**config.mk**
```make
export PLATFORM = ihp-sg13g2
export DESIGN_NAME = nts_engine_arbiter
export DESIGN_NICKNAME = d
export VERILOG_FILES = /design/src/rtl/nts_engine_arbiter_pkg.sv /design/src/rtl/nts_engine_arbiter_rr_select.sv /design/src/rtl/nts_engine_arbiter.sv
export SDC_FILE = /design/constraint.sdc
export NUM_CORES = 1
export LEC_CHECK = 0
export ABC_AREA = 1
export BUFFER_PORTS_ARGS = -buffer_cell sg13g2_buf_2
export CORE_UTILIZATION = 46
export CTS_BUF_LIST = sg13g2_buf_8
export DETAILED_ROUTE_END_ITERATION = 10
export PLACE_DENSITY = 0.8
export SETUP_SLACK_MARGIN = 0.15
export SYNTH_ARGS = -nofsm -noshare
export SYNTH_HDL_FRONTEND = slang
export SYNTH_SLANG_ARGS = --single-unit
```
**constraint.sdc**
```tcl
create_clock -name i_clk -period 2.9 [get_ports i_clk]
set_input_delay 0.145 -clock i_clk [delete_from_list [all_inputs] [get_ports i_clk]]
set_output_delay 0.145 -clock i_clk [all_outputs]
set_load 0.01 [all_outputs]
```
**src/rtl/nts_engine_arbiter_pkg.sv**
```systemverilog
// Shared types and widths for the NTS engine arbiter.
// FSM state encoding and the widths of the statistics counters and the grant watchdog.
package nts_engine_arbiter_pkg;

    typedef enum logic [1:0] {
        ST_IDLE    = 2'd0,
        ST_GRANT   = 2'd1,
        ST_ACTIVE  = 2'd2,
        ST_RELEASE = 2'd3
    } state_t;

    localparam int PACKET_COUNT_W  = 32;
    localparam int ERROR_COUNT_W   = 16;
    localparam int TIMEOUT_COUNT_W = 16;
    localparam int WATCHDOG_W      = 8;

endpackage

```
**src/rtl/nts_engine_arbiter_rr_select.sv**
```systemverilog
// Combinational round-robin picker.
// Returns the first set bit of idle_mask_i at or after last_grant_i + 1, wrapping
// modulo ENGINES, as a one-hot vector, plus a flag saying whether any bit was set.
module nts_rr_select #(
    parameter int ENGINES = 4,
    parameter int IDX_W   = 2
) (
    input  logic [ENGINES-1:0] idle_mask_i,
    input  logic [IDX_W-1:0]   last_grant_i,
    output logic [ENGINES-1:0] choice_o,
    output logic               found_o
);

    logic [IDX_W:0] idx;

    // Walk the engines in priority order starting just after the last grant.
    always_comb begin
        choice_o = '0;
        found_o  = 1'b0;
        idx      = '0;
        for (int off = 1; off <= ENGINES; off++) begin
            idx = {1'b0, last_grant_i} + (IDX_W+1)'(off);
            if (idx >= (IDX_W+1)'(ENGINES)) begin
                idx = idx - (IDX_W+1)'(ENGINES);
            end
            if (!found_o && idle_mask_i[idx[IDX_W-1:0]]) begin
                choice_o[idx[IDX_W-1:0]] = 1'b1;
                found_o                  = 1'b1;
            end
        end
    end

endmodule

```
**src/rtl/nts_engine_arbiter.sv**
```systemverilog
// NTS engine arbiter: shares one dispatcher RX FIFO among ENGINES engines.
// An idle engine is chosen round-robin and owns the dispatcher for a whole packet;
// handshakes are routed only to it until its discard pulse (or busy drop) ends it.
// Optional feature macro: NTS_ENGINE_ARBITER_TIMEOUT_EN adds a grant watchdog that
// revokes a grant the engine never acknowledged with busy.
// Handshake: the dispatcher offers a packet with packet_available; the arbiter
// offers it to one engine, which pulls words with a one-cycle rd_en per word while
// fifo_empty is low, and finishes with a one-cycle read_discard pulse.
module nts_engine_arbiter
    import nts_engine_arbiter_pkg::*;
#(
    parameter int ENGINES        = 4,
    parameter int TIMEOUT_CYCLES = 16
) (
    input  logic                i_clk,
    input  logic                i_areset,
    output logic                o_busy,
    input  logic                i_dispatch_packet_available,
    output logic                o_dispatch_packet_read_discard,
    input  logic [7:0]          i_dispatch_data_valid,
    input  logic                i_dispatch_fifo_empty,
    output logic                o_dispatch_fifo_rd_en,
    input  logic [63:0]         i_dispatch_fifo_rd_data,
    input  logic [ENGINES-1:0]  i_engine_busy,
    output logic [ENGINES-1:0]  o_engine_packet_available,
    input  logic [ENGINES-1:0]  i_engine_packet_read_discard,
    output logic [7:0]          o_engine_data_valid,
    output logic [ENGINES-1:0]  o_engine_fifo_empty,
    input  logic [ENGINES-1:0]  i_engine_fifo_rd_en,
    output logic [63:0]         o_engine_fifo_rd_data,
    output logic [ENGINES-1:0]  o_grant,
    output logic [31:0]         o_packet_count,
    output logic [15:0]         o_error_count,
    output logic [15:0]         o_timeout_count,
    output logic [1:0]          o_dbg_state
);

    localparam int LG_W = (ENGINES > 1) ? $clog2(ENGINES) : 1;

    state_t                    state_q, state_d;
    logic [ENGINES-1:0]        grant_q, grant_d;
    logic [LG_W-1:0]           last_grant_q, last_grant_d;
    logic                      discard_q, discard_d;
    logic [PACKET_COUNT_W-1:0] packet_count_q, packet_count_d;
    logic [ERROR_COUNT_W-1:0]  error_count_q, error_count_d;

    logic [ENGINES-1:0]        rr_choice;
    logic                      rr_found;
    logic                      granted_busy;
    logic                      granted_discard;
    logic                      timeout_hit;

    function automatic logic [LG_W-1:0] oh_to_idx(input logic [ENGINES-1:0] oh);
        logic [LG_W-1:0] r;
        r = '0;
        for (int i = 0; i < ENGINES; i++) begin
            if (oh[i]) r = LG_W'(i);
        end
        return r;
    endfunction

    nts_rr_select #(
        .ENGINES (ENGINES),
        .IDX_W   (LG_W)
    ) u_rr_select (
        .idle_mask_i  (~i_engine_busy),
        .last_grant_i (last_grant_q),
        .choice_o     (rr_choice),
        .found_o      (rr_found)
    );

    // Only the granted engine's busy and discard matter; others are ignored.
    assign granted_busy    = |(i_engine_busy & grant_q);
    assign granted_discard = |(i_engine_packet_read_discard & grant_q);

`ifdef NTS_ENGINE_ARBITER_TIMEOUT_EN
    logic [WATCHDOG_W-1:0]      wd_q, wd_d;
    logic [TIMEOUT_COUNT_W-1:0] timeout_count_q, timeout_count_d;

    // Watchdog counts cycles spent in GRANT and restarts whenever GRANT is left.
    always_comb begin
        wd_d = '0;
        if (state_q == ST_GRANT) wd_d = wd_q + 1'b1;
        timeout_count_d = timeout_count_q;
        if (timeout_hit && (timeout_count_q != {TIMEOUT_COUNT_W{1'b1}})) begin
            timeout_count_d = timeout_count_q + 1'b1;
        end
    end

    assign timeout_hit = (state_q == ST_GRANT) && !granted_busy &&
                         (wd_q == WATCHDOG_W'(TIMEOUT_CYCLES - 1));

    // Watchdog and timeout statistics registers.
    always_ff @(posedge i_clk) begin
        if (i_areset) begin
            wd_q            <= '0;
            timeout_count_q <= '0;
        end else begin
            wd_q            <= wd_d;
            timeout_count_q <= timeout_count_d;
        end
    end

    assign o_timeout_count = timeout_count_q;
`else
    logic [31:0] unused_timeout_cycles;
    assign unused_timeout_cycles = 32'(TIMEOUT_CYCLES);
    assign timeout_hit           = 1'b0;
    assign o_timeout_count       = '0;
`endif

    // FSM state register; reset mid-packet drops the grant without any discard.
    always_ff @(posedge i_clk) begin
        if (i_areset) begin
            state_q <= ST_IDLE;
        end else begin
            state_q <= state_d;
        end
    end

    // FSM next-state logic.
    always_comb begin
        state_d = state_q;
        case (state_q)
            ST_IDLE: begin
                if (i_dispatch_packet_available && rr_found) state_d = ST_GRANT;
            end
            ST_GRANT: begin
                if (granted_busy)     state_d = ST_ACTIVE;
                else if (timeout_hit) state_d = ST_IDLE;
            end
            ST_ACTIVE: begin
                if (granted_discard || !granted_busy) state_d = ST_RELEASE;
            end
            ST_RELEASE: state_d = ST_IDLE;
            default:    state_d = ST_IDLE;
        endcase
    end

    // Grant, round-robin pointer, discard pulse and statistics next values.
    always_comb begin
        grant_d        = grant_q;
        last_grant_d   = last_grant_q;
        discard_d      = 1'b0;
        packet_count_d = packet_count_q;
        error_count_d  = error_count_q;
        case (state_q)
            ST_IDLE: begin
                if (i_dispatch_packet_available && rr_found) grant_d = rr_choice;
            end
            ST_GRANT: begin
                if (!granted_busy && timeout_hit) begin
                    grant_d      = '0;
                    last_grant_d = oh_to_idx(grant_q);
                end
            end
            ST_ACTIVE: begin
                // A discard in the same cycle as the busy drop is a normal completion.
                if (granted_discard) begin
                    discard_d = 1'b1;
                end else if (!granted_busy) begin
                    discard_d = 1'b1;
                    if (error_count_q != {ERROR_COUNT_W{1'b1}}) begin
                        error_count_d = error_count_q + 1'b1;
                    end
                end
            end
            ST_RELEASE: begin
                grant_d        = '0;
                last_grant_d   = oh_to_idx(grant_q);
                packet_count_d = packet_count_q + 1'b1;
            end
            default: ;
        endcase
    end

    // Datapath registers; last_grant starts at the top so engine 0 goes first.
    always_ff @(posedge i_clk) begin
        if (i_areset) begin
            grant_q        <= '0;
            last_grant_q   <= LG_W'(ENGINES - 1);
            discard_q      <= 1'b0;
            packet_count_q <= '0;
            error_count_q  <= '0;
        end else begin
            grant_q        <= grant_d;
            last_grant_q   <= last_grant_d;
            discard_q      <= discard_d;
            packet_count_q <= packet_count_d;
            error_count_q  <= error_count_d;
        end
    end

    // FSM outputs: routing of the dispatcher handshake to the granted engine.
    always_comb begin
        o_busy                    = (&i_engine_busy) || (state_q != ST_IDLE);
        o_engine_packet_available = '0;
        o_dispatch_fifo_rd_en     = 1'b0;
        if ((state_q == ST_GRANT) || (state_q == ST_ACTIVE)) begin
            o_engine_packet_available = grant_q & {ENGINES{i_dispatch_packet_available}};
            o_dispatch_fifo_rd_en     = |(i_engine_fifo_rd_en & grant_q);
        end
        o_engine_fifo_empty = ~grant_q | {ENGINES{i_dispatch_fifo_empty}};
    end

    assign o_dispatch_packet_read_discard = discard_q;
    assign o_engine_data_valid            = i_dispatch_data_valid;
    assign o_engine_fifo_rd_data          = i_dispatch_fifo_rd_data;
    assign o_grant                        = grant_q;
    assign o_packet_count                 = packet_count_q;
    assign o_error_count                  = error_count_q;
    assign o_dbg_state                    = state_q;

endmodule
```
* Word-level counts from Yosys, hierarchy flattened
Index checks and enable logic that the tools add are counted.
** Word-level totals
- Output and inout bits :: 153
- Word-level logic and storage cells :: 115
- Input bits :: 88
- Flip-flop bits (word level) :: 57
** Operators by class
- Mux-type cells :: 41
- Equality and inequality tests :: 7
- Magnitude comparators :: 12
- $add $sub $neg :: 10
- Bitwise gates (word level) :: 13
- Reductions and logical operators :: 26
** Operators by type and width (count)
- 32-bit by 1-bit adder with 32-bit output (second input constant) :: 1
- 4-bit two-way mux :: 6
- 2-bit two-way mux :: 9
- 16-bit by 1-bit adder with 16-bit output (second input constant) :: 1
- 4-bit AND :: 4
- 1-bit two-way mux :: 16
- 16-bit != test (second input constant) :: 1
- 4-bit bitwise OR :: 4
- 3-bit greater-or-equal comparator (second input constant) :: 4
- 2-bit by 3-bit < comparator with 1-bit output (second input constant) :: 4
- 4-bit OR reduction :: 3
- 1-bit binary-select mux with 2-bit select :: 4
- 1-bit demux with 2-bit select :: 4
- 2-bit by 1-bit greater-or-equal comparator with 1-bit output (second input constant) :: 4
- 1-bit logical AND :: 8
- 4-bit inverter :: 2
- 2-bit case mux with 4 select lines :: 1
- 4-bit case mux with 2 select lines :: 1
- 4-bit AND reduction :: 2
- 2-bit by 1-bit subtractor with 2-bit output (second input constant) :: 4
- 2-bit by 2-bit adder with 3-bit output (second input constant) :: 2
- 2-bit != test (second input constant) :: 3
- 2-bit equality test (second input constant) :: 2
- 1-bit logical NOT :: 4
- other kinds (10) :: 15

* Depth between registers and ports, before layout
Gate-level depths: netlist (run 1).
- Depth in word-level cells :: 18
- Gate-level depth with buffers :: 22
- Mapped depth without buffers :: 22

* Hierarchy
Synthesis (run 1) repeated with hierarchy kept, for this count alone.
** Unflattened totals
- Cell total of the unflattened synthesis :: 520
- Area, all modules :: 6502.7 um^2
** Modules (own cells, without submodules)
- nts_engine_arbiter :: seq. area each 2792.4 um^2, instances 1, area an instance 5811.4 um^2, cells an instance 440
- nts_rr_select :: seq. area each 0.0 um^2, instances 1, area an instance 691.3 um^2, cells an instance 80

* Worst setup path before layout (run 1)
Ideal clock, no wire load.
- Path type :: flip-flop to flip-flop
- From :: reg state_q[1] (netlist: o_dbg_state[1])
- To :: reg packet_count_q[31] (netlist: o_packet_count[31])
- Clock period less this slack :: 2.356 ns
- Data required time :: 2.781 ns
- Library setup time :: 0.119 ns
- Slack :: 0.544 ns
- Arrival time :: 2.237 ns
- Path buffers :: 0
- Cell stages (with the launch flop) :: 16
- Cell sequence :: dfrbpq_1 -> nand2_2 -> nor2_2 -> nand4_1 -> nor3_2 -> nand4_1 -> nor3_2 -> nand4_1 -> nor3_2 -> nand4_1 -> nor3_2 -> nand4_1 -> nor3_2 -> nand2_2 -> nand2b_2 -> nor2b_2
** Between the ends
- Word-level cells in the longest chain between the ends :: 1
** Ends and longest elaborated chain
- start, declared :: line nts_engine_arbiter.sv:40 : state_t state_q, state_d;
- start signal, assigned :: line nts_engine_arbiter.sv:117 : state_q <= state_d;
- 2-bit equality test :: line nts_engine_arbiter.sv:147 : case (state_q)
- end signal, assigned :: line nts_engine_arbiter.sv:189 : packet_count_q <= packet_count_d;
- end, declared :: line nts_engine_arbiter.sv:44 : logic [PACKET_COUNT_W-1:0] packet_count_q, packet_count_d;
Every way passes these cells.
A chain may end at the register's enable or synchronous reset.

* Worst setup path in the final report (run 1)
- From :: reg packet_count_q[0] (netlist: o_packet_count[0])
- To :: reg packet_count_q[31] (netlist: o_packet_count[31])
** Between the ends
- Word-level cells in the longest chain between the ends :: 1
** Ends and longest elaborated chain
- 32-bit by 1-bit adder with 32-bit output :: line nts_engine_arbiter.sv:171 : packet_count_d = packet_count_q + 1'b1;
Every way passes these cells.

==> results of run 1 <==
## sequential cells by signal, indices dropped and copies added (netlist names)
register                        count
o_error_count                      16
o_dbg_state                         2
last_grant_q                        2
o_packet_count                     32
o_dispatch_packet_read_discard      1
o_grant                             4
## timing repair
| action | 4_1_cts | 5_1_grt |
|---|---|---|
| endpoints found under the setup margin | 1 | 8 |
| hold endpoints to repair | 0 | 0 |
| pin swaps | 1 | 13 |
| setup buffers | 2 | 22 |
| gates resized for setup | 0 | 3 |
## cell type report
type | instances | area, um2 | share of cell area [%]
multi-input combinational | 263 | 2260 | 31.0
inverter | 56 | 305 | 4.17
tie | 73 | 530 | 7.25
clock inverter | 7 | 38.1 | 0.521
clock buffer | 17 | 401 | 5.48
timing repair buffer | 114 | 978 | 13.4
sequential | 57 | 2800 | 38.2
## logic make-up (layout without fill, tap and decap cells)
| kind of cell | after synthesis | count (layout) | share of synthesized area [%] |
|---|---|---|---|
| other | 2 | 73 | 0.239 |
| AOI/OAI and AO/OA | 35 | 35 | 5.56 |
| xor gates and xnor gates | 1 | 1 | 0.239 |
| and+or+nand+nor | 227 | 227 | 31.4 |
| DFF | 57 | 57 | 46.0 |
| buffers and inverters | 152 | 194 | 16.5 |
## cells in the final DEF (no fill, tap or decap), types with 7 or more instances in the layout
cell type,n
buf_8,17
nor3_1,51
inv_1,63
nor2_1,74
nand3_1,12
nor2b_1,17
nand2_1,49
a21oi_1,14
tiehi,57
dfrbpq_1,55
buf_1,31
o21ai_1,16
tielo,16
nand4_1,7
buf_2,83
## where the power goes
group | internal (uW) | switching (uW)
clock network | 432 | 235
logic | 21.8 | 49.6
registers | 1070 | 4.03
## worst min-delay path by stage
stage,from,to,slack (ns),cells past startpoint
final,i_areset,o_packet_count[14],0.11,2
after global routing,i_areset,o_packet_count[15],0.10,2
after CTS,i_areset,o_packet_count[14],0.1,2
after detailed placement,i_dispatch_fifo_rd_data[18],o_engine_fifo_rd_data[18],0.29,0
after global placement,i_dispatch_fifo_rd_data[18],o_engine_fifo_rd_data[18],0.29,0
after floorplan,o_dispatch_packet_read_discard,o_dispatch_packet_read_discard,0.31,0
## worst reg2reg max path, stage by stage, from the launching register on
cell      delay, ns
dfrbpq_1       0.20
nand2_1        0.08
nor2_2         0.10
nand4_1        0.18
nor3_2         0.13
nand4_1        0.13
buf_2          0.12
nor3_2         0.12
nand4_1        0.20
nor3_2         0.17
nand4_1        0.13
buf_2          0.11
nor3_2         0.14
nand4_1        0.13
buf_2          0.12
nor3_2         0.17
nand2_2        0.10
nand2b_2       0.03
nor2b_2        0.09
## per-stage QoR
stage / worst slack [ns] / instances / hold WS [ns] / utilization [%]
after floorplan: 0.544 / 545 / 0.312 / -
after global placement: 0.309 / 539 / 0.290 / 51.6
after detailed placement: 0.136 / 539 / 0.290 / 51.6
after CTS: 0.199 / 565 / 0.0991 / 55.1
after global routing: 0.132 / 587 / 0.100 / 56.4
final: 0.339 / 587 / 0.106 / 56.4
## layer usage
metal | routed length (um) | track usage [%] | vias up
Metal5 | 0 | 0 | -
Metal2 | 6300 | 17.5 | 1363
Metal4 | 394 | 0.310 | 0
Metal3 | 5290 | 11.4 | 81
Metal1 | - | - | 1610
==> results.md, run 1 <==
- Status: finished with violations
- Failing checks: max-fanout violations
- CP max stage cell: dfrbpq_1
- Most common cell in the netlist: buf_1
- Period utilisation layout: 88.3%
- Placed cell area: 6680 um2
- RSZ-0062 raised after global routing: false
- TNS Setup: 0 ns
- Die height: 150 um
- Largest net degree at the start of global routing: 17
- Max Cap Violations: 0
- Vias: 3054
- Nets: 670
- Crit-path max cell delay: 0.20 ns
- Setup crit end kind: flip-flop
- CP Class: flip-flop to flip-flop
- P&R area growth vs syn: 20.6%
- Maximum vdd drop: 0.00601 V
- Max-fanout violation count: 1
- Clock Skew: 0.00244 ns
- Top delay family on crit path: simple AND/OR/NAND/NOR gates
- Initial core utilization: 46.8%
- Number of global-route vias before repair: 2926
- Mean Syn Cell Area: 12.8 um2
- GRT Util Overall: 7.13%
- Distinct cells, synth: 26
- Ports: 241
- Most instantiated cells after synthesis: buf_1 (96), nor2_1 (74), dfrbpq_1 (57), inv_1 (56), nor3_1 (52)
- Final wirelength: 12.0 mm
- Core area: 13000 um2
- Ys flop type: dfrbpq_1
- Max-slew violations: 0
- ANT nets after route: 0
- Global-route wire length before repair: 18.1 mm
- Clk buf depth: 2
- Crit path arrival time: 2.66 ns
- Finished Cell Area: 7310 um2
- Synth warnings: 1
- Total CTS buffers: 17
- Synth Cell Area: 6070 um2
- Crit path from: o_packet_count[0]
- CP required: 3.00 ns
- DR WL/cell: 20.4 um
- Chip Width: 150 um
- Congestion Overflow GR: 0
- DRC Markers: 0
- Die ar.: 22400 um2
- Overall power: 1810 uW
- Filler Cells Inserted: 750
- Fraction of layout cells with a size suffix above 1: 19.3%
- Pwr per Cell Area: 248 nW/um2
- Sink Count: 57
- Flop2flop setup slack: 0.34 ns
- Worst reg-to-reg path cell count: 18
- RR Startpoint: o_packet_count[0]
- Post-CTS Hold Buffers: 0
- Dominant cells by area after synthesis: dfrbpq_1 (46%), buf_1 (11%), nor2_1 (8.9%)
- Clk root buf: buf_8
- Largest area contributor in the synthesized netlist: dfrbpq_1
- Worst Path Buf+Inv: 3
- Post-synthesis register bit count: 57
- Critical Path Fanout Max: 4
- Num rows: 30
- Clk Latency, worst-skew pair: 0.22 ns
- Diode count: 0
- Tapcells: 0
- Fmax: 0.390 GHz
- Routability cong.: 0.536
- Final min period: 2.56 ns
- H-tree depth: 4
- Port Buf Inserts: 80
- CTS clk-pin slew, worst paths: 0.03 ns
- Via density per instance: 5.20
- Worst setup path end: o_packet_count[31]
- Hold Vio Cnt, Final: 0
- Worst slew pin tran: 0.325 ns
- Final HPWL DP: 9.33 mm
- Initial antenna violation count: 0
- Crit path launch type: flip-flop
- Leak: 0.383 uW
- Drt first pass iters: 4
- Hold WC Path Type: input pin to flip-flop
- Levels on crit path: 18
- Setup violators final: 0
- Critical Path, Cell by Cell: nand2_1 > nor2_2 > nand4_1 > nor3_2 > nand4_1 > buf_2 > nor3_2 > nand4_1 > nor3_2 > nand4_1 > buf_2 > nor3_2 > nand4_1 > buf_2 > nor3_2 > nand2_2 > nand2b_2 > nor2b_2
- TritonCTS clock tree: built
- Cells after synthesis: 474
- Reg2reg end: o_packet_count[31]
- Share of the synthesized area in the top cell type: 46.0%
- Register area share after synthesis: 46.0%
- Initial drt markers: 185
- Max-slew headroom: 87.0%
No activity file was read; power rests on OpenSTA's default activity.
==> inputs of run 2 (changes only) <==
--- a/config.mk
+++ b/config.mk
@@ -5,12 +5,11 @@
 export SDC_FILE = /design/constraint.sdc
 export NUM_CORES = 1
 export LEC_CHECK = 0
-export ABC_AREA = 1
-export BUFFER_PORTS_ARGS = -buffer_cell sg13g2_buf_2
-export CORE_UTILIZATION = 46
+export CORE_UTILIZATION = 50
 export CTS_BUF_LIST = sg13g2_buf_8
 export DETAILED_ROUTE_END_ITERATION = 10
-export PLACE_DENSITY = 0.8
+export DONT_BUFFER_PORTS = 1
+export PLACE_DENSITY = 0.63
 export SETUP_SLACK_MARGIN = 0.15
 export SYNTH_ARGS = -nofsm -noshare
 export SYNTH_HDL_FRONTEND = slang
==> run 2 against run 1 <==
  * The run still ends with max-fanout violations unresolved
  * Fmax up 50%
  * Clock skew increased by 0.0033 ns
  * Synthesized area up 1.2%
  * Cell area decreased by 10%
  * Via count down 17%
  * Total power shrank 0.27%
  * Critical endpoint is now o_error_count[7]
  * Largest power group unchanged
==> results.md, run 2 <==
- Status: finished with violations
- Failing checks: max-fanout violations
- Vias: 2546 (-17%)
- Port Buf Inserts: 0 (-100%)
- Core area: 11700 um2 (-9.8%)
- Clock Skew: 0.00572 ns (+0.00327 ns)
- Max-fanout violation count: 3 (+2)
- Distinct cells, synth: 32 (+23%)
- Clk buf depth: 2 (unchanged)
- Max-slew headroom: 84.2% (-2.8 points)
- Setup crit end kind: flip-flop
- Die height: 146 um (-2.7%)
- Setup violators final: 0 (unchanged)
- Core Util, Final: 56.2% (-0.23 points)
- Fmax: 0.586 GHz (+50%)
- H-tree depth: 4 (unchanged)
- Leak: 0.345 uW (-9.8%)
- Synth Cell Area: 6140 um2 (+1.2%)
- Cells after synthesis: 413 (-13%)
- Sink Count: 57 (unchanged)
- CP required: 3.01 ns (about the same)
- Final wirelength: 11.6 mm (-3.0%)
- Die ar.: 21300 um2 (-5.3%)
- DRC Markers: 0 (unchanged)
- Hold Vio Cnt, Final: 0 (unchanged)
- Largest net degree at the start of global routing: 46 (+29)
- Hold WC Path Type: input pin to flip-flop
- Most frequent cells in the layout: dfrbpq_1 (57), tiehi (57), nor2_1 (47), nand3_1 (25), xor2_1 (24)
- RSZ-0062 raised after global routing: false
- Placed cells: 394 (-27%)
- Drt first pass iters: 4 (unchanged)
- CP Class: flip-flop to flip-flop
- Total CTS buffers: 17 (unchanged)
- TNS Setup: 0 ns (unchanged)
- # resized after CTS: 0 (unchanged)
- Via density per instance: 5.95 (+14%)
- Crit path arrival time: 1.81 ns (-0.85 ns)
- Nets: 511 (-24%)
- Dominant cells by area after synthesis: dfrbpq_1 (46%), buf_1 (11%), xor2_1 (5.7%)
- Synth warnings: 1 (unchanged)
- Most instantiated cells after synthesis: buf_1 (94), dfrbpq_1 (57), nor2_1 (47), nand3_1 (25), xor2_1 (24)
- Most common cell in the netlist: buf_1
- Final HPWL DP: 8.18 mm (-12%)
- Pwr per Cell Area: 275 nW/um2 (+11%)
- WHS: 0.0668 ns (-0.0390 ns)
- Ys flop type: dfrbpq_1
- DR WL/cell: 27.2 um (+33%)
- ANT nets after route: 0 (unchanged)
- Congestion Overflow GR: 0 (unchanged)
- Setup WS pre-CTS: 1.21 ns (+1.08 ns)
- Tapcells: 0 (unchanged)
- PnR worst setup slack: 1.19 ns (+0.856 ns)
- Filler Cells Inserted: 646 (-14%)
- Largest register FFs: 32 (unchanged)
- Clk Latency, worst-skew pair: 0.22 ns (about the same)
- Initial drt markers: 156 (-16%)
- Ports: 241 (unchanged)
- Max Cap Violations: 0 (unchanged)
- Clk root buf: buf_8
- Final Instance Count excl. Fillers: 428 (-27%)
- Period utilisation layout: 58.8% (-30 points)
- Fraction of layout cells with a size suffix above 1: 5.61% (-14 points)
- Diode count: 0 (unchanged)
- Chip Width: 146 um (-2.7%)
- Crit path launch type: flip-flop
- TritonCTS clock tree: built
- Share of the synthesized area in the top cell type: 45.5% (-0.53 points)
- Maximum vdd drop: 0.00398 V (-34%)
- Routability cong.: 0.514 (-4.2%)
- Largest area contributor in the synthesized netlist: dfrbpq_1
- Initial core utilization: 52.5% (+5.7 points)
- P&R area growth vs syn: 7.04%
- Final min period: 1.71 ns (-0.856 ns)
- Mean Syn Cell Area: 14.9 um2 (+16%)
- GRT Util Overall: 7.24% (+0.11 points)
- Number of global-route vias before repair: 2635 (-9.9%)
- CTS clk-pin slew, worst paths: 0.03 ns (about the same)
- Post-synthesis register bit count: 57 (unchanged)
- Num rows: 28 (-6.7%)
- Initial antenna violation count: 0 (unchanged)
- Global-route wire length before repair: 17.4 mm (-3.9%)
- Setup repair bufs after CTS: 0 (-2)
- Critical Path Fanout Max: 7 (+3)
- Worst slew pin tran: 0.395 ns (+0.0702 ns)
- Max-slew violations: 0 (unchanged)
- Register area share after synthesis: 45.5% (-0.53 points)
-- run 2: changes by cell type after synthesis, sizes merged, moves of 11 or more --
cell and change:
inv -43, nand2 -37, nand3 +13, nand4 +11
nor2 -27, nor2b -12, nor3 -51, xor2 +24
-- run 2: timing repair --
item / CTS / global route
hold endpoints to repair: 11 / 1
endpoints found under the setup margin: 0 / 0
hold buffers: 3 / 6
-- run 2: per-layer routing --
metal	up-vias	track usage (%)	wire [um]
Metal4	0	0.714	200
Metal2	1168	17.9	6210
Metal3	69	11.3	5220
Metal5	-	0	0
Metal1	1309	-	-
-- run 2: worst paths after layout --
path	startpoint	end	slack [ns]	depth (start not counted)
max	o_grant[2]	o_error_count[7]	1.19	6
min reg2reg	o_error_count[3]	o_error_count[3]	0.35	2
max reg2reg	o_grant[2]	o_error_count[7]	1.19	6
min	i_areset	last_grant_q[0]	0.07	2
-- run 2: final cells by class --
class / count / area [um2] / area share, %
Clock buffer: 17 / 401 / 6.10
Multi-Input combinational cell: 243 / 2520 / 38.4
Clock inverter: 7 / 38.1 / 0.580
Tie cell: 73 / 530 / 8.07
Inverter: 13 / 70.8 / 1.08
Sequential cell: 57 / 2790 / 42.5
Timing Repair Buffer: 18 / 212 / 3.23
-- run 2: logic make-up (layout without fill, tap and decap cells) --
family          after synthesis  after routing  share of synthesized area (%)
compound gates               43             43                           7.00
xor+xnor                     34             34                           8.04
buf+inv                     111             55                           13.1
flops                        57             57                           45.5
mux                           3              3                          0.887
other cells                   2             73                          0.237
simple gates                163            163                           25.2
-- run 2: metrics by stage --
step | power (uW) | cell area (um2)
after floorplan | 1160 | 6650
after global placement | 1120 | 5970
after detailed placement | 1130 | 5970
after CTS | 1810 | 6460
after global routing | 1860 | 6570
final | 1810 | 6570
-- run 2: critical path, stage by stage (launching register included) --
cell and delay (ns):
dfrbpq_1 0.18, buf_1 0.15, a22oi_1 0.15, nand4_1 0.39, nor4_2 0.38, nand3_1 0.17, mux2_1 0.16
-- run 2: report_power, final --
| group | internal (uW) | switching [uW] | total [uW] |
|---|---|---|---|
| Sequential | 1070 | 4.95 | 1070 |
| Combinational | 18.8 | 43.3 | 62.1 |
| Clock | 432 | 239 | 672 |
==> inputs of run 3 (changes only) <==
==> constraint.sdc (replaced) <==
create_clock -name i_clk -period 1.7 [get_ports i_clk]
set_input_delay 0.085 -clock i_clk [delete_from_list [all_inputs] [get_ports i_clk]]
set_output_delay 0.085 -clock i_clk [all_outputs]
set_load 0.01 [all_outputs]
==> run 3 against run 2 <==
  * The run still ends with max-fanout violations unresolved
  * Die area is the same
  * Largest cell class unchanged
  * Combinational power is 58% higher
  * Cell area rose by 0.50%
  * Total power grew 69%
  * Critical path type unchanged
  * Clock power up 68%
  * Largest power group unchanged
  * Clock-buffer cell count did not move
==> results.md, run 3 (synthesis gave the netlist of run 2 again) <==
- Most frequent cells in the layout: tiehi (57), dfrbpq_1 (56), nor2_1 (47), buf_1 (28), nand3_1 (25)
- Final wirelength: 11.0 mm (-5.3%)
- Clk buf depth: 2 (unchanged)
- WL Metal4: 263 um (+32%)
- Die height: 146 um (unchanged)
- Most common cell after layout, fill and taps aside: tiehi
- Multi-input gate area: 2520 um2 (unchanged)
- Pwr per Cell Area: 464 nW/um2 (+69%)
- Final Instance Count excl. Fillers: 441 (+3.0%)
- ANT nets after route: 0 (unchanged)
- Max-slew violations: 0 (unchanged)
- DR WL/cell: 25.0 um (-8.1%)
- Nets: 524 (+2.5%)
- Via density per instance: 5.91 (-0.70%)
- Ports: 241 (unchanged)
- Tapcells: 0 (unchanged)
- Metal2 Wirelength: 5.95 mm (-4.2%)
- Failing checks: max-fanout violations
- Largest register FFs: 32 (unchanged)
- Worst setup path end: o_error_count[14]
- Initial antenna violation count: 0 (unchanged)
- Chip Width: 146 um (unchanged)
- Max Cap Violations: 0 (unchanged)
- Busiest grt layer: Metal2
- Congestion Overflow GR: 0 (unchanged)
- Clk Latency, worst-skew pair: 0.22 ns (about the same)
- TritonCTS clock tree: built
- Hold WC Path Type: input pin to flip-flop
- Die ar.: 21300 um2 (unchanged)
- Num rows: 28 (unchanged)
- Hold Startpoint: i_areset
- Levels on crit path: 6 (unchanged)
- Max-fanout violation count: 1 (-2)
- Period utilisation layout: 86.7% (+28 points)
- Final HPWL DP: 8.03 mm (-1.8%)
- Metal3 WL: 4.81 mm (-8.0%)
- Initial drt markers: 166 (+6.4%)
- Fmax: 0.678 GHz (+16%)
- Initial core utilization: 52.5% (unchanged)
- Setup crit end kind: flip-flop
- CP required: 1.77 ns (-1.24 ns)
- Worst slew pin tran: 0.319 ns (-0.0760 ns)
- RR Startpoint: o_grant[0]
- Leak: 0.337 uW (-2.4%)
- Worst Path Buf+Inv: 1 (unchanged)
- Overall power: 3060 uW (+69%)
- Flop2flop setup slack: 0.23 ns (-0.97 ns)
- TNS Setup: 0 ns (unchanged)
- Register area: 2790 um2 (about the same)
- Metal3 Usage GRT: 10.9% (-0.39 points)
- Drt first pass iters: 4 (unchanged)
- Crit path launch type: flip-flop
- Hold Vio Cnt, Final: 0 (unchanged)
- Largest net degree at the start of global routing: 52 (+13%)
- Final min period: 1.47 ns (-0.231 ns)
- Critical Path, Cell by Cell: a22oi_1 > nand4_1 > buf_1 > nor4_2 > nand4_1 > a221oi_1
- Number of global-route vias before repair: 2606 (-1.1%)
- Sink Count: 57 (unchanged)
- Crit-path max cell delay: 0.26 ns (-0.13 ns)
- GRT Util Overall: 7.09% (-0.15 points)
- Setup violators final: 0 (unchanged)
- Placed cells: 397 (+0.76%)
- Status: finished with violations
- CTS clk-pin slew, worst paths: 0.03 ns (about the same)
- GR Metal2 Demand/Resource: 17.6% (-0.22 points)
- Filler Cells Inserted: 669 (+3.6%)
- Crit path top cell by count: nand4_1
- Routability cong.: 0.511 (-0.58%)
- Crit path from: o_grant[0]
- Diode count: 0 (unchanged)
- Max-slew headroom: 87.3% (+3.0 points)
- H-tree depth: 4 (unchanged)
- Top delay family on crit path: simple AND/OR/NAND/NOR gates
- Clock Skew: 0.00325 ns (-0.00246 ns)
- GR Util Metal4: 0.758% (+0.043 points)
- Fraction of layout cells with a size suffix above 1: 6.12% (+0.51 points)
- RSZ-0062 raised after global routing: false
- P&R area growth vs syn: 7.57%
- Port Buf Inserts: 0 (unchanged)
- Global-route wire length before repair: 17.1 mm (-2.0%)
- Clk root buf: buf_8
- Vias: 2605 (+2.3%)
- CP Class: flip-flop to flip-flop
- Critical Path Fanout Max: 7 (unchanged)
- Reg2reg end: o_error_count[14]
- Maximum vdd drop: 0.00534 V (+34%)
- DRC Markers: 0 (unchanged)
- Crit path arrival time: 1.55 ns (-0.26 ns)
- CP max stage cell: nor4_2
- Core area: 11700 um2 (unchanged)
- Total CTS buffers: 17 (unchanged)
- Worst reg-to-reg path cell count: 6 (unchanged)
[run 3: cell count changes in the layout (fill, tap and decap cells not counted)]
cell           change
dlygate4sd3_1      -8
dfrbpq_2           +1
buf_1             +19
dfrbpq_1           -1
buf_2              +1
buf_4              +1
[run 3: power breakdown]
group	internal, uW	switching (uW)	total [uW]
combinational	27.1	71.3	98.3
clock	737	394	1130
sequential	1820	9.01	1830
total	2590	475	3060
[run 3: per-stage QoR]
| step | area (um2) | utilization [%] | setup WS (ns) | hold WS, ns |
|---|---|---|---|---|
| 4_1_cts | 6450 | 55.2 | 0.203 | 0.0125 |
| 3_3_place_gp | 6000 | 51.3 | 0.280 | 0.164 |
| 6_report | 6600 | 56.5 | 0.226 | 0.0146 |
| 5_1_grt | 6600 | 56.5 | 0.139 | 0.0107 |
| 3_5_place_dp | 6000 | 51.3 | 0.243 | 0.165 |
| 2_1_floorplan | 6650 | - | 0.329 | 0.225 |
[run 3: worst min path at each step]
stage / depth (start not counted) / endpoint
6_report: 2 / last_grant_q[1]
5_1_grt: 2 / o_grant[3]
4_1_cts: 2 / o_grant[2]
3_5_place_dp: 1 / o_error_count[9]
3_3_place_gp: 1 / o_error_count[5]
2_1_floorplan: 3 / o_grant[0]
[run 3: routing by layer]
layer | part of all wire, % | vias up
Metal1 | - | 1339
Metal2 | 54 | 1187
Metal3 | 44 | 79
Metal4 | 2.4 | 0
Metal5 | 0 | -
[run 3: repair_timing]
action | CTS | global route
hold endpoints to repair | 51 | 0
setup endpoints to repair | 0 | 10
resized for setup | 0 | 1
setup buffers | 0 | 10
hold buffers | 1 | 0
[run 3: final cells by class]
cell class                 count  share of cell area [%]
clock inverter                 7                   0.577
timing repair buffer          31                    3.68
clock buffer                  17                    6.07
sequential                    57                    42.3
inverter                      13                    1.07
tie                           73                    8.03
multi-input combinational    243                    38.2
